$ cat config.mk
export PLATFORM = asap7
export DESIGN_NAME = mbist_march_ctrl
export DESIGN_NICKNAME = d
export VERILOG_FILES = /design/src/rtl/mbist_march_ctrl.sv
export SDC_FILE = /design/constraint.sdc
export NUM_CORES = 1
export LEC_CHECK = 0
export BUFFER_PORTS_ARGS = -buffer_cell BUFx3_ASAP7_75t_R
export CAP_MARGIN = 20
export CORE_ASPECT_RATIO = 1.4
export CORE_MARGIN = 1
export CORE_UTILIZATION = 35
export CORNER = WC
export DETAILED_ROUTE_END_ITERATION = 6
export PLACE_DENSITY_LB_ADDON = 0.25
export SYNTH_ARGS = -nofsm -noshare
export SYNTH_HDL_FRONTEND = slang
export SYNTH_SLANG_ARGS = --single-unit
$ cat constraint.sdc
# times in ps, capacitances in fF
create_clock -name clk -period 540 [get_ports clk]
set_input_delay 27 -clock clk [delete_from_list [all_inputs] [get_ports clk]]
set_output_delay 27 -clock clk [all_outputs]
set_load 0.5 [all_outputs]
$ cat src/rtl/mbist_march_ctrl.sv
// rtl/mbist_march_ctrl.sv - March C- MBIST sequencer driving an external up/down address counter (optional diagnostics: MBIST_DIAG_EN)
module mbist_march_ctrl #(
    parameter int ADDR_W = 10,
    parameter int DATA_W = 16
) (
    input  logic              clk,
    input  logic              rst_n,
    input  logic              start,
    output logic              busy,
    output logic              done,
    output logic              fail,
    output logic              ctr_ld,
    output logic              ctr_u_d,
    output logic              ctr_cen,
    output logic [ADDR_W-1:0] ctr_d_in,
    input  logic [ADDR_W-1:0] ctr_q,
    output logic              mem_cs,
    output logic              mem_we,
    output logic [DATA_W-1:0] mem_wdata,
    input  logic [DATA_W-1:0] mem_rdata
`ifdef MBIST_DIAG_EN
    ,
    output logic [ADDR_W-1:0] fail_addr,
    output logic [2:0]        fail_elem,
    output logic [DATA_W-1:0] fail_syndrome,
    output logic [7:0]        fail_cnt
`endif
);

    typedef enum logic [2:0] {
        ST_IDLE,
        ST_LOAD,
        ST_OP,
        ST_DRAIN,
        ST_DONE
    } state_t;

    localparam logic [2:0] LAST_ELEM = 3'd5;

    state_t      state, state_d;
    logic [2:0]  elem, elem_d;
    logic        op_idx, op_idx_d;
    logic        fail_q;
    logic        cmp_valid;
    logic        cmp_exp;

    logic        elem_up;
    logic        op_is_wr;
    logic        op_bit;
    logic        op_last;
    logic        at_end;
    logic        start_acc;
    logic        rd_cycle;
    logic        miscompare;

    // Decode the current March C- element/op into direction, access type and data bit
    always_comb begin
        elem_up  = !((elem == 3'd3) || (elem == 3'd4));
        op_is_wr = 1'b0;
        op_bit   = 1'b0;
        op_last  = 1'b1;
        case (elem)
            3'd0: begin
                op_is_wr = 1'b1;
                op_bit   = 1'b0;
                op_last  = 1'b1;
            end
            3'd5: begin
                op_is_wr = 1'b0;
                op_bit   = 1'b0;
                op_last  = 1'b1;
            end
            default: begin
                // Elements 1..4 are (read v, write ~v); elements 2 and 4 read ones
                op_is_wr = op_idx;
                op_bit   = ((elem == 3'd2) || (elem == 3'd4)) ^ op_idx;
                op_last  = op_idx;
            end
        endcase
    end

    assign at_end     = elem_up ? (ctr_q == {ADDR_W{1'b1}}) : (ctr_q == {ADDR_W{1'b0}});
    assign start_acc  = start && ((state == ST_IDLE) || (state == ST_DONE));
    assign rd_cycle   = (state == ST_OP) && !op_is_wr;
    assign miscompare = cmp_valid && (mem_rdata != {DATA_W{cmp_exp}});

    assign busy = (state == ST_LOAD) || (state == ST_OP) || (state == ST_DRAIN);
    assign done = (state == ST_DONE);
    assign fail = fail_q;

    // State, element and op index registers
    always_ff @(posedge clk or negedge rst_n) begin
        if (!rst_n) begin
            state  <= ST_IDLE;
            elem   <= 3'd0;
            op_idx <= 1'b0;
        end else begin
            state  <= state_d;
            elem   <= elem_d;
            op_idx <= op_idx_d;
        end
    end

    // Next-state logic and Moore/Mealy drive of counter and SRAM strobes
    always_comb begin
        state_d   = state;
        elem_d    = elem;
        op_idx_d  = op_idx;
        ctr_ld    = 1'b0;
        ctr_cen   = 1'b0;
        ctr_u_d   = 1'b1;
        ctr_d_in  = {ADDR_W{1'b0}};
        mem_cs    = 1'b0;
        mem_we    = 1'b0;
        mem_wdata = {DATA_W{1'b0}};
        case (state)
            ST_IDLE, ST_DONE: begin
                if (start) begin
                    state_d  = ST_LOAD;
                    elem_d   = 3'd0;
                    op_idx_d = 1'b0;
                end
            end
            ST_LOAD: begin
                ctr_cen  = 1'b1;
                ctr_ld   = 1'b1;
                ctr_u_d  = elem_up;
                ctr_d_in = elem_up ? {ADDR_W{1'b0}} : {ADDR_W{1'b1}};
                op_idx_d = 1'b0;
                state_d  = ST_OP;
            end
            ST_OP: begin
                mem_cs    = 1'b1;
                mem_we    = op_is_wr;
                mem_wdata = {DATA_W{op_bit}};
                if (!op_last) begin
                    op_idx_d = 1'b1;
                end else if (!at_end) begin
                    // Step to the next address; the counter output is the SRAM address
                    ctr_cen  = 1'b1;
                    ctr_u_d  = elem_up;
                    op_idx_d = 1'b0;
                end else begin
                    // End address reached: the counter is left where it is
                    op_idx_d = 1'b0;
                    if (elem == LAST_ELEM) begin
                        state_d = ST_DRAIN;
                    end else begin
                        elem_d  = elem + 3'd1;
                        state_d = ST_LOAD;
                    end
                end
            end
            ST_DRAIN: begin
                // One extra cycle so the final read's data can be compared
                state_d = ST_DONE;
            end
            default: begin
                state_d = ST_IDLE;
            end
        endcase
    end

    // Read compare pipeline: read data returns one cycle after the read strobe
    always_ff @(posedge clk or negedge rst_n) begin
        if (!rst_n) begin
            cmp_valid <= 1'b0;
            cmp_exp   <= 1'b0;
        end else begin
            cmp_valid <= rd_cycle;
            cmp_exp   <= rd_cycle ? op_bit : 1'b0;
        end
    end

    // Sticky fail flag, cleared only by an accepted start
    always_ff @(posedge clk or negedge rst_n) begin
        if (!rst_n) begin
            fail_q <= 1'b0;
        end else if (start_acc) begin
            fail_q <= 1'b0;
        end else if (miscompare) begin
            fail_q <= 1'b1;
        end
    end

`ifdef MBIST_DIAG_EN
    logic [ADDR_W-1:0] cmp_addr;
    logic [2:0]        cmp_elem;

    // Carry the address and element of each read alongside its expected bit
    always_ff @(posedge clk or negedge rst_n) begin
        if (!rst_n) begin
            cmp_addr <= {ADDR_W{1'b0}};
            cmp_elem <= 3'd0;
        end else if (rd_cycle) begin
            cmp_addr <= ctr_q;
            cmp_elem <= elem;
        end
    end

    // Freeze details of the first miscompare and count all of them (saturating)
    always_ff @(posedge clk or negedge rst_n) begin
        if (!rst_n) begin
            fail_addr     <= {ADDR_W{1'b0}};
            fail_elem     <= 3'd0;
            fail_syndrome <= {DATA_W{1'b0}};
            fail_cnt      <= 8'd0;
        end else if (start_acc) begin
            fail_addr     <= {ADDR_W{1'b0}};
            fail_elem     <= 3'd0;
            fail_syndrome <= {DATA_W{1'b0}};
            fail_cnt      <= 8'd0;
        end else if (miscompare) begin
            if (!fail_q) begin
                fail_addr     <= cmp_addr;
                fail_elem     <= cmp_elem;
                fail_syndrome <= mem_rdata ^ {DATA_W{cmp_exp}};
            end
            if (fail_cnt != 8'hFF) begin
                fail_cnt <= fail_cnt + 8'd1;
            end
        end
    end
`endif

endmodule

### Yosys cells after proc, flatten, opt, wreduce, memory -nomap -nowiden

Index checks and enable logic that the tools add are counted.

* multipliers: 0
* order comparisons: 0
* reductions and logical operators: 21
* multiplexer cells: 32
* bitwise logic cells: 1
* eq/ne operators: 14
* $add $sub $neg: 1
* shift operators: 0
* div/mod/pow operators: 0

Operators with widths (count)
* $mux W3: 7
* $mux W10: 2
* $mux W16: 1
* $ne A16 B16 Y1: 1
* $mux W1: 15
* $eq A3 B2 Y1 const B: 4
* $pmux W3 S4: 1
* $eq A10 B10 Y1 const B: 1
* $logic_not A10 Y1: 1
* $eq A3 B3 Y1 const B: 3
* $ne A2 B2 Y1 const B: 4
* $logic_not A3 Y1: 2
* $pmux W1 S2: 3
* $pmux W3 S2: 1
* $logic_or A1 B1 Y1: 5
* $reduce_and A5 Y1: 1
* $reduce_bool A2 Y1: 2
* $reduce_or A2 Y1: 2
* $add A3 B1 Y3 const B: 1
* $eq A3 B1 Y1 const B: 1
* $logic_and A1 B1 Y1: 3
* $pmux W1 S3: 1
* $reduce_and A3 Y1: 1
* $reduce_bool A3 Y1: 1
* 4 further kinds: 5

* memories kept: 0
* output and inout bits: 34
* bits of input ports: 29
* register bits: 10
* latch bits: 0
* RAM bits: 0
* bits in read-only memories: 0

### Logic depth before layout (Yosys ltp)

Gate-level depths: netlist of the first run.

* word-level depth: 6
* gate-level depth with buffers: 9
* gate-level depth less buffers: 7

### Least setup slack after synthesis of the first run

No wires, ideal clock.

* path kind: register to register
* start: register state[2]
* end: register elem[0]
* cell stages (with the launch flop): 9
* library setup time: 37.4 ps
* data arrival time: 422.8 ps
* path slack: 79.8 ps
* path buffers: 1
* cells stage by stage: DFFASRHQNx1 -> INVx1 -> OR3x1 -> BUFx5 -> INVx5 -> OA211x2 -> OR3x2 -> OR4x1 -> OAI21x1

* longest elaborated chain between the ends: 4

RTL lines
* start, declared: RTL line 40 `state_t state, state_d;`
* start signal, assigned: RTL line 98 `state <= state_d;`
* $eq A3 B3 Y1 or $logic_not A3 Y1 (tied branches): RTL line 116 `case (state)`
* $reduce_or A2 Y1: RTL line 116
* $ne A2 B2 Y1 (no source line) or $reduce_bool A2 Y1 (tied branches)
* $reduce_and A5 Y1 (no source line)
* end signal, assigned: RTL line 99 `elem <= elem_d;`
* end, declared: RTL line 41 `logic [2:0] elem, elem_d;`

Parallel ways exist; a longest one is shown, timed or not.
A chain may end at the register's enable or synchronous reset.

### Worst setup path after layout of the first run

* start: register elem[1]
* end: output port mem_wdata[6]

* longest elaborated chain between the ends: 5

RTL lines
* $eq A3 B2 Y1 or $eq A3 B3 Y1 (tied branches): RTL line 76 `op_bit = ((elem == 3'd2) || (elem == 3'd4)) ^ op_idx;`
* $logic_or A1 B1 Y1: RTL line 76
* $xor A1 B1 Y1: RTL line 76
* $mux W1 (*): RTL line 62 `case (elem)`
* $mux W16 (*): RTL line 116
* end, declared: RTL line 19 `output logic [DATA_W-1:0] mem_wdata,`

Every way passes the cells marked *; elsewhere a longest branch is shown, timed or not.

==> results of run 1 <==
## final timing paths
path | cells after the start | from | end | slack [ps]
worst max-delay path | 6 | elem[1] | mem_wdata[6] | 51
worst min-delay path | 3 | rst_n | fail | 13
worst max register to register | 7 | state[0] | elem[0] | 73
worst min register to register | 1 | fail | fail | 84
max in group asynchronous | 3 | rst_n | op_idx | 504
min in group clk | 3 | start | state[2] | 14
## report_power, final
part           leakage (nW)  switching, mW  total (mW)  internal, mW
Combinational           267         0.0404      0.0860        0.0454
Clock                  2.83        0.00512     0.00956       0.00444
Sequential             20.0        0.00704      0.0290        0.0219
## cell usage after synthesis
cell type,n,area [um^2]
TIEHIx1,1,0.0437
OR3x1,4,0.350
XNOR2x2,3,0.481
INVx1,9,0.394
OAI22x1,2,0.292
BUFx2,27,1.97
AND4x2,1,0.117
NAND2x1,3,0.262
BUFx5,1,0.117
BUFx3,2,0.175
OA21x2,1,0.102
AND5x1,2,0.233
DFFASRHQNx1,10,3.79
OAI21x1,5,0.583
AND3x1,6,0.525
NAND3x1,1,0.160
OR2x4,1,0.117
AOI21x1,1,0.117
AND2x2,8,0.700
AO21x1,9,0.787
AND4x1,4,0.408
OR3x2,1,0.102
INVx2,1,0.0583
OR4x1,9,0.919
OA211x2,3,0.350
OR5x1,2,0.233
NOR2x1,8,0.700
OA33x2,1,0.146
INVx5,1,0.102
## cell usage in the layout (no fill, tap or decap), types with 2 or more instances in the layout
master       count
AND2x2           8
AND3x1           6
AND4x1           4
AND5x1           2
AO21x1           9
BUFx2           10
BUFx3           62
DFFASRHQNx1     10
INVx1            9
NAND2x1          3
NOR2x1           8
OA211x2          3
OAI21x1          5
OAI22x1          2
OR3x1            4
OR4x1            9
OR5x1            2
TIEHIx1         10
XNOR2x2          3
## final cells by class
| type | count | area, um^2 |
|---|---|---|
| multi-input cells | 75 | 7.68 |
| well taps | 54 | 1.57 |
| clock buffers | 3 | 0.219 |
| inverters | 11 | 0.554 |
| tie cells | 10 | 0.437 |
| fillers | 227 | 18.8 |
| flip-flops and latches | 10 | 3.79 |
| repair buffers | 69 | 5.93 |
## worst register-to-register path, delay by kind of cell, from the launching register on
kind	cells	stage delay, ps
DFF	1	121
AOI/OAI and AO/OA	2	41
and+or+nand+nor	3	187
buffers and inverters	2	88
## flip-flops by register name, indices dropped and copies added (netlist names)
name       cells
cmp_exp        1
cmp_valid      1
elem           3
fail           1
op_idx         1
state          3
## metal layers
metal	GRT usage	up-vias
M3	0.143	75
M7	0	-
M4	0.0230	33
M6	0	0
M2	0.109	628
M5	0.0269	0
M1	-	513
## repair_timing
action,CTS,global route
setup endpoints to repair,0,0
hold buffers,2,0
endpoints found under the hold margin,10,0
setup buffers,0,0
## kinds of logic after synthesis
family,after synthesis
buffers and inverters,41
and+or+nand+nor,50
xor gates and xnor gates,3
other,1
AOI/OAI and AO/OA,22
DFF,10
==> results.json, run 1 <==
{
  "powerDensity_mw_per_mm2": 6170,
  "synth_fa_ha_area_frac": 0,
  "nets": 209,
  "post-route-util": 0.518,
  "max_slew_margin": 0.716,
  "seq_area_frac_synth": 0.264,
  "tightest_slew_ps": 91.0,
  "ctsHtreeMaxLevel": 1,
  "die_w_um": 7.41,
  "drt-initial-drc-count": 15,
  "cp_max_fo": 16,
  "dp_hpwl_um": 317,
  "max_freq_ghz": 2.04,
  "gp_congestion": 0.541,
  "numCtsBuffers": 3,
  "drt_wl_total_um": 364,
  "worstSetupPathType": "register to primary output",
  "design_area_um2": 20.2,
  "setup_slack_ps": 50.9,
  "avgSynthCellArea_um2": 0.113,
  "period_needed_ps": 489,
  "clock-root-buffer": "BUFx2",
  "vias": 1249,
  "synthSimpleGateAreaFrac": 0.337,
  "overflow": 0,
  "ys_ff_latch": 10,
  "endpoint_kind": "primary output",
  "cp.required_ps": 513,
  "synth_area_um2": 14.3,
  "start_kind": "register",
  "cp_slowest_cell": "DFFASRHQNx1",
  "clockBufferDepth": 2,
  "synth_compound_area_frac": 0.166,
  "grt_pass1_wl_um": 559,
  "power_uw": 125,
  "area_growth_syn_to_layout_pct": 40.9,
  "design.core.area_um2": 39.0,
  "placedCellCount": 227,
  "cts_resized": 0,
  "drc_errors": 0,
  "yosys_warnings": 1,
  "port_buffers": 62,
  "synth_xor_area_frac": 0.0336,
  "post-route-period-util": 0.906,
  "grt_pass1_vias": 1270,
  "critPathTopFamily": "flip-flops",
  "clk_pin_slew_ps": 27,
  "wl_m2_um": 114,
  "drv_cap": 0,
  "ir_drop_mv": 2.41,
  "dr_wl_m4_um": 33,
  "top_layer": "M5",
  "antenna_cells": 0,
  "rows": 27,
  "fin_skew_ps": 3.77,
  "firstDrtPassIters": 5,
  "dr_wl_m3_um": 187,
  "die_area_um2": 70.9,
  "hold_viol_final": 0,
  "synth_comb_area_leader": "simple AND/OR/NAND/NOR gates",
  "maxSlewViolCount": 0,
  "drtAntennaViolNets": 0,
  "grt_max_degree": 17,
  "tritoncts": "built",
  "hold-worst-slack_ps": 13.4,
  "syn_inst": 127,
  "leakagePower_nw": 290,
  "critPathMaxStageDelay_ps": 121,
  "place_ws_ps": 79.6,
  "crit_buf_inv": 2,
  "worst-endpoint-arrival_ps": 462,
  "holdCritPathClass": "primary input to asynchronous set/reset pin",
  "wl_per_cell_um": 1.57,
  "io_pins": 63,
  "cpMostUsedCell": "AND2x2",
  "vias_per_cell": 5.38,
  "die-height_um": 9.57,
  "cp_cell_sequence": "BUFx2 > AND2x2 > OA211x2 > AO21x1 > AND2x2 > BUFx3",
  "rsz0062_at_grt": "false",
  "dpl_cell_area_um2": 19.8,
  "finalSetupViolations": 0,
  "grt_usage": 0.0630,
  "clock_latency_ps": 56,
  "status": "completed",
  "yosysUniqueCellTypes": 29,
  "cts.sinks": 10,
  "tns_ps": 0,
  "start_util": 0.368,
  "layout-drive-gt1-share": 0.522,
  "instances_no_fill": 232
}
No activity file was read; power rests on OpenSTA's default activity.
==> run 2, diff against run 1 <==
--- a/config.mk
+++ b/config.mk
@@ -13,6 +13,7 @@
 export CORNER = WC
 export DETAILED_ROUTE_END_ITERATION = 6
 export PLACE_DENSITY_LB_ADDON = 0.25
+export RECOVER_POWER = 25
 export SYNTH_ARGS = -nofsm -noshare
 export SYNTH_HDL_FRONTEND = slang
 export SYNTH_SLANG_ARGS = --single-unit
==> run 2 against run 1 <==
  * Core utilization fell by 0.075 points
  * Register-to-register slack barely moved
  * Count of clock-buffer cells in the layout did not move
  * Clock power barely moved
  * Combinational power fell by 0.5%
  * Power fell by 0.33%
  * Sequential cell count did not move
  * Highest routed layer unchanged
  * Sequential share of layout area barely moved
  * Setup slack got worse by 0.11 ps
==> results.json, run 2 (same netlist as run 1, synthesis figures left out) <==
{
  "hold_viol_final": 0,
  "die-height_um": 9.57,
  "dr_wl_m3_um": 187,
  "nets": 209,
  "port_buffers": 62,
  "post-cts-setup-buffers": 0,
  "worstSetupPathType": "register to primary output",
  "max_freq_ghz": 2.04,
  "powerDensity_mw_per_mm2": 6160,
  "vias": 1257,
  "cts.sinks": 10,
  "final_common_cell": "BUFx3",
  "setup_slack_ps": 50.7,
  "tritoncts": "built",
  "rows": 27,
  "hp-start": "start",
  "vias_per_cell": 5.42,
  "wl_m2_um": 115,
  "clockBufferDepth": 2,
  "max_slew_margin": 0.716,
  "hold_depth": 3,
  "period_needed_ps": 489,
  "fin_skew_ps": 3.78,
  "rsz0062_at_grt": "false",
  "drv_cap": 0,
  "hold-worst-slack_ps": 14.1,
  "worst-endpoint-arrival_ps": 462,
  "dr_wl_m4_um": 33,
  "p_sw_uw": 52.5,
  "r2r_end": "elem[0]",
  "grt_usage": 0.0630,
  "numCtsBuffers": 3,
  "leakagePower_nw": 288,
  "endpoint_kind": "primary output",
  "ir_drop_mv": 2.41,
  "p_int_uw": 71.4,
  "tightest_slew_ps": 91.0,
  "cp_max_fo": 16,
  "post-route-period-util": 0.906,
  "holdCritPathClass": "primary input to register",
  "die_w_um": 7.41,
  "p_sw_frac": 0.423,
  "power_frac_comb": 0.690,
  "ff2ff_setup_slack_ps": 73,
  "place_ws_ps": 79.6,
  "top_layer": "M5",
  "dp_hpwl_um": 317,
  "design.core.area_um2": 39.0,
  "final_cell_mix": "60 x BUFx3, 12 x BUFx2, 10 x DFFASRHQNx1, 10 x TIEHIx1",
  "grt_max_degree": 17,
  "drc_errors": 0,
  "power_frac_seq": 0.233,
  "area_growth_syn_to_layout_pct": 40.7,
  "start_util": 0.368,
  "clk_pin_slew_ps": 27,
  "tns_ps": 0,
  "worstRegToRegCells": 7,
  "clock-root-buffer": "BUFx2",
  "layout-drive-gt1-share": 0.522,
  "clkPwrFrac": 0.077,
  "top_regs": "elem (3), state (3)",
  "grt_pass1_vias": 1270,
  "start_kind": "register",
  "drt-initial-drc-count": 11,
  "clock_latency_ps": 56,
  "gp_congestion": 0.541,
  "die_area_um2": 70.9,
  "rr_startpoint": "state[0]",
  "holdPathEnd": "state[2]",
  "antenna_cells": 0,
  "io_pins": 63,
  "cp.required_ps": 513,
  "overflow": 0,
  "ctsHtreeMaxLevel": 1,
  "maxSlewViolCount": 0,
  "firstDrtPassIters": 5,
  "power_uw": 124,
  "finalSetupViolations": 0,
  "drtAntennaViolNets": 0,
  "grt_pass1_wl_um": 559,
  "drt_wl_total_um": 365,
  "wl_per_cell_um": 1.57,
  "status": "completed"
}
## run 2: cell count changes in the layout (fill, tap and decap cells not counted)
cell,delta
BUFx2,+2
BUFx3,-2
## run 2: area by class of cell
cell class / count / area (um^2)
sequential: 10 / 3.79
timing repair buffer: 69 / 5.90
inverter: 11 / 0.554
tap: 54 / 1.57
multi-input combinational: 75 / 7.68
fill: 226 / 18.8
tie: 10 / 0.437
clock buffer: 3 / 0.219
## run 2: layer usage
| metal | vias up | track usage |
|---|---|---|
| M1 | 513 | - |
| M2 | 634 | 0.109 |
| M3 | 77 | 0.143 |
| M4 | 33 | 0.0230 |
| M5 | 0 | 0.0269 |
| M6 | 0 | 0 |
| M7 | - | 0 |
## run 2: per-stage QoR
step,instance area (um^2),util,std cells
detailed placement,19.8,0.509,227
floorplan,14.7,-,136
finish,20.2,0.517,232
global route,20.2,0.517,232
CTS,20.2,0.518,232
global placement,19.8,0.509,227
## run 2: power by group through the flow
stage / Clock [mW] / Combinational [mW] / Sequential [mW]
2_1_floorplan: 0 / 0.0670 / 0.0272
3_3_place_gp: 0 / 0.0852 / 0.0289
3_5_place_dp: 0 / 0.0857 / 0.0292
4_1_cts: 0.00974 / 0.0862 / 0.0289
5_1_grt: 0.0104 / 0.0898 / 0.0293
6_report: 0.00957 / 0.0856 / 0.0290
## run 2: how the worst max path moves through the flow
stage	slack, ps	end	start
after floorplan	80	elem[0]	state[2]
after global placement	85	elem[0]	state[0]
after detailed placement	80	elem[0]	state[0]
after CTS	53	mem_wdata[2]	elem[1]
after global routing	37	mem_wdata[2]	elem[1]
final	51	mem_wdata[6]	elem[1]
## run 2: critical path, stage by stage (launching register included)
cell	delay, ps
DFFASRHQNx1	121
BUFx2	59
AND2x2	39
OA211x2	52
AO21x1	35
AND2x2	55
BUFx3	42
## run 2: what timing repair did
action                    in CTS  in global routing
hold buffers                   2                  0
hold endpoints to repair      10                  0
resized for setup              0                  0
==> run 3, diff against run 2 <==
--- a/config.mk
+++ b/config.mk
@@ -9,7 +9,7 @@
 export CAP_MARGIN = 20
 export CORE_ASPECT_RATIO = 1.4
 export CORE_MARGIN = 1
-export CORE_UTILIZATION = 35
+export CORE_UTILIZATION = 40
 export CORNER = WC
 export DETAILED_ROUTE_END_ITERATION = 6
 export PLACE_DENSITY_LB_ADDON = 0.25
==> run 3 against run 2 <==
  * Core utilization is 7.4 points higher
  * Worst hold slack worse by 1.2 ps
  * Clock skew is 0.29 ps lower
==> results.json, run 3 (same netlist as run 1, synthesis figures left out) <==
{
  "vias": 1305,
  "dpl_cell_area_um2": 19.7,
  "critPathMaxStageDelay_ps": 118,
  "placedCellCount": 223,
  "final_cell_mix": "60 x BUFx3, 12 x BUFx2, 10 x INVx1, 10 x DFFASRHQNx1, 10 x TIEHIx1",
  "post-route-period-util": 0.907,
  "max_freq_ghz": 2.04,
  "worstRegToRegCells": 7,
  "cts.sinks": 10,
  "worst-endpoint-arrival_ps": 463,
  "setup_slack_ps": 50.0,
  "port_buffers": 62,
  "final_common_cell": "BUFx3",
  "dr_wl_m3_um": 201,
  "ir_drop_mv": 1.94,
  "start_util": 0.423,
  "tns_ps": 0,
  "hold_depth": 3,
  "wl_per_cell_um": 1.62,
  "overflow": 0,
  "grt_pass1_wl_um": 571,
  "firstDrtPassIters": 2,
  "die-height_um": 9.08,
  "clock-root-buffer": "BUFx2",
  "instances_no_fill": 228,
  "r2r_end": "elem[0]",
  "clk_pin_slew_ps": 28,
  "die_area_um2": 64.1,
  "tritoncts": "built",
  "status": "completed",
  "drtAntennaViolNets": 0,
  "cp.required_ps": 513,
  "numCtsBuffers": 3,
  "leakagePower_nw": 288,
  "cts_resized": 0,
  "max_slew_margin": 0.696,
  "fin_skew_ps": 3.49,
  "finalSetupViolations": 0,
  "power_uw": 124,
  "cp_slowest_cell": "DFFASRHQNx1",
  "holdCritPathClass": "primary input to register",
  "vias_per_cell": 5.72,
  "grt_pass1_vias": 1308,
  "maxSlewViolCount": 0,
  "worstSetupPathType": "register to primary output",
  "design_area_um2": 20.0,
  "holdPathEnd": "state[2]",
  "place_ws_ps": 77.3,
  "clock_latency_ps": 57,
  "nFillCells": 187,
  "antenna_cells": 0,
  "nets": 209,
  "drv_cap": 0,
  "post-route-util": 0.591,
  "ctsHtreeMaxLevel": 1,
  "hold-worst-slack_ps": 12.9,
  "rows": 25,
  "hold_viol_final": 0,
  "grt_usage": 0.0718,
  "rsz0062_at_grt": "false",
  "start_kind": "register",
  "tightest_slew_ps": 97.1,
  "clockBufferDepth": 2,
  "drt_wl_total_um": 370,
  "area_growth_syn_to_layout_pct": 39.8,
  "grt_max_degree": 17,
  "top_regs": "elem (3), state (3)",
  "layout-drive-gt1-share": 0.517,
  "ff2ff_setup_slack_ps": 61,
  "period_needed_ps": 490,
  "cp_max_fo": 8,
  "drc_errors": 0,
  "endpoint_kind": "primary output",
  "rr_startpoint": "state[0]",
  "hp-start": "start",
  "gp_congestion": 0.523,
  "cp_cell_sequence": "INVx1 > OR3x1 > INVx5 > OA211x2 > OR2x4 > AO21x1 > BUFx3",
  "dp_hpwl_um": 321,
  "powerDensity_mw_per_mm2": 6180,
  "drt-initial-drc-count": 3,
  "wl_m2_um": 105,
  "die_w_um": 7.06,
  "design.core.area_um2": 33.9,
  "dr_wl_m4_um": 36,
  "io_pins": 63,
  "top_layer": "M5"
}
run 3: worst max-delay path: cells and delay by family, from the launching register on:
kind            cells  cell delay [ps]
flops               1              118
simple gates        2              102
compound gates      2               94
buf+inv             3               91
run 3: layout make-up:
cell class	count	area (um^2)	area share
Timing Repair Buffer	69	5.90	0.295
Tie cell	10	0.437	0.0218
Sequential cell	10	3.79	0.189
Tap cell	50	1.46	0.0728
Clock buffer	3	0.219	0.0109
Multi-Input combinational cell	75	7.68	0.384
Inverter	11	0.539	0.0269
run 3: routing by layer:
metal  GRT usage  up-vias
M7             0        -
M2         0.111      669
M6             0        0
M3         0.177       89
M4        0.0234       34
M1             -      513
M5        0.0329        0
run 3: where the power goes:
part / switching (mW) / leakage (nW) / internal (mW)
combinational: 0.0395 / 265 / 0.0450
sequential: 0.00727 / 20.0 / 0.0219
clock: 0.00551 / 2.83 / 0.00444
total: 0.0522 / 288 / 0.0713
run 3: worst max-delay path by stage:
stage / start / endpoint / slack, ps / cells past startpoint
5_1_grt: elem[1] / mem_wdata[7] / 34 / 6
3_3_place_gp: state[0] / elem[0] / 85 / 7
4_1_cts: elem[1] / mem_wdata[9] / 49 / 6
6_report: state[0] / ctr_cen / 50 / 7
2_1_floorplan: state[2] / elem[0] / 80 / 8
3_5_place_dp: state[0] / elem[0] / 77 / 7
run 3: timing repair:
action,4_1_cts,5_1_grt
hold buffers,2,0
setup buffers,0,0
endpoints found under the hold margin,10,0
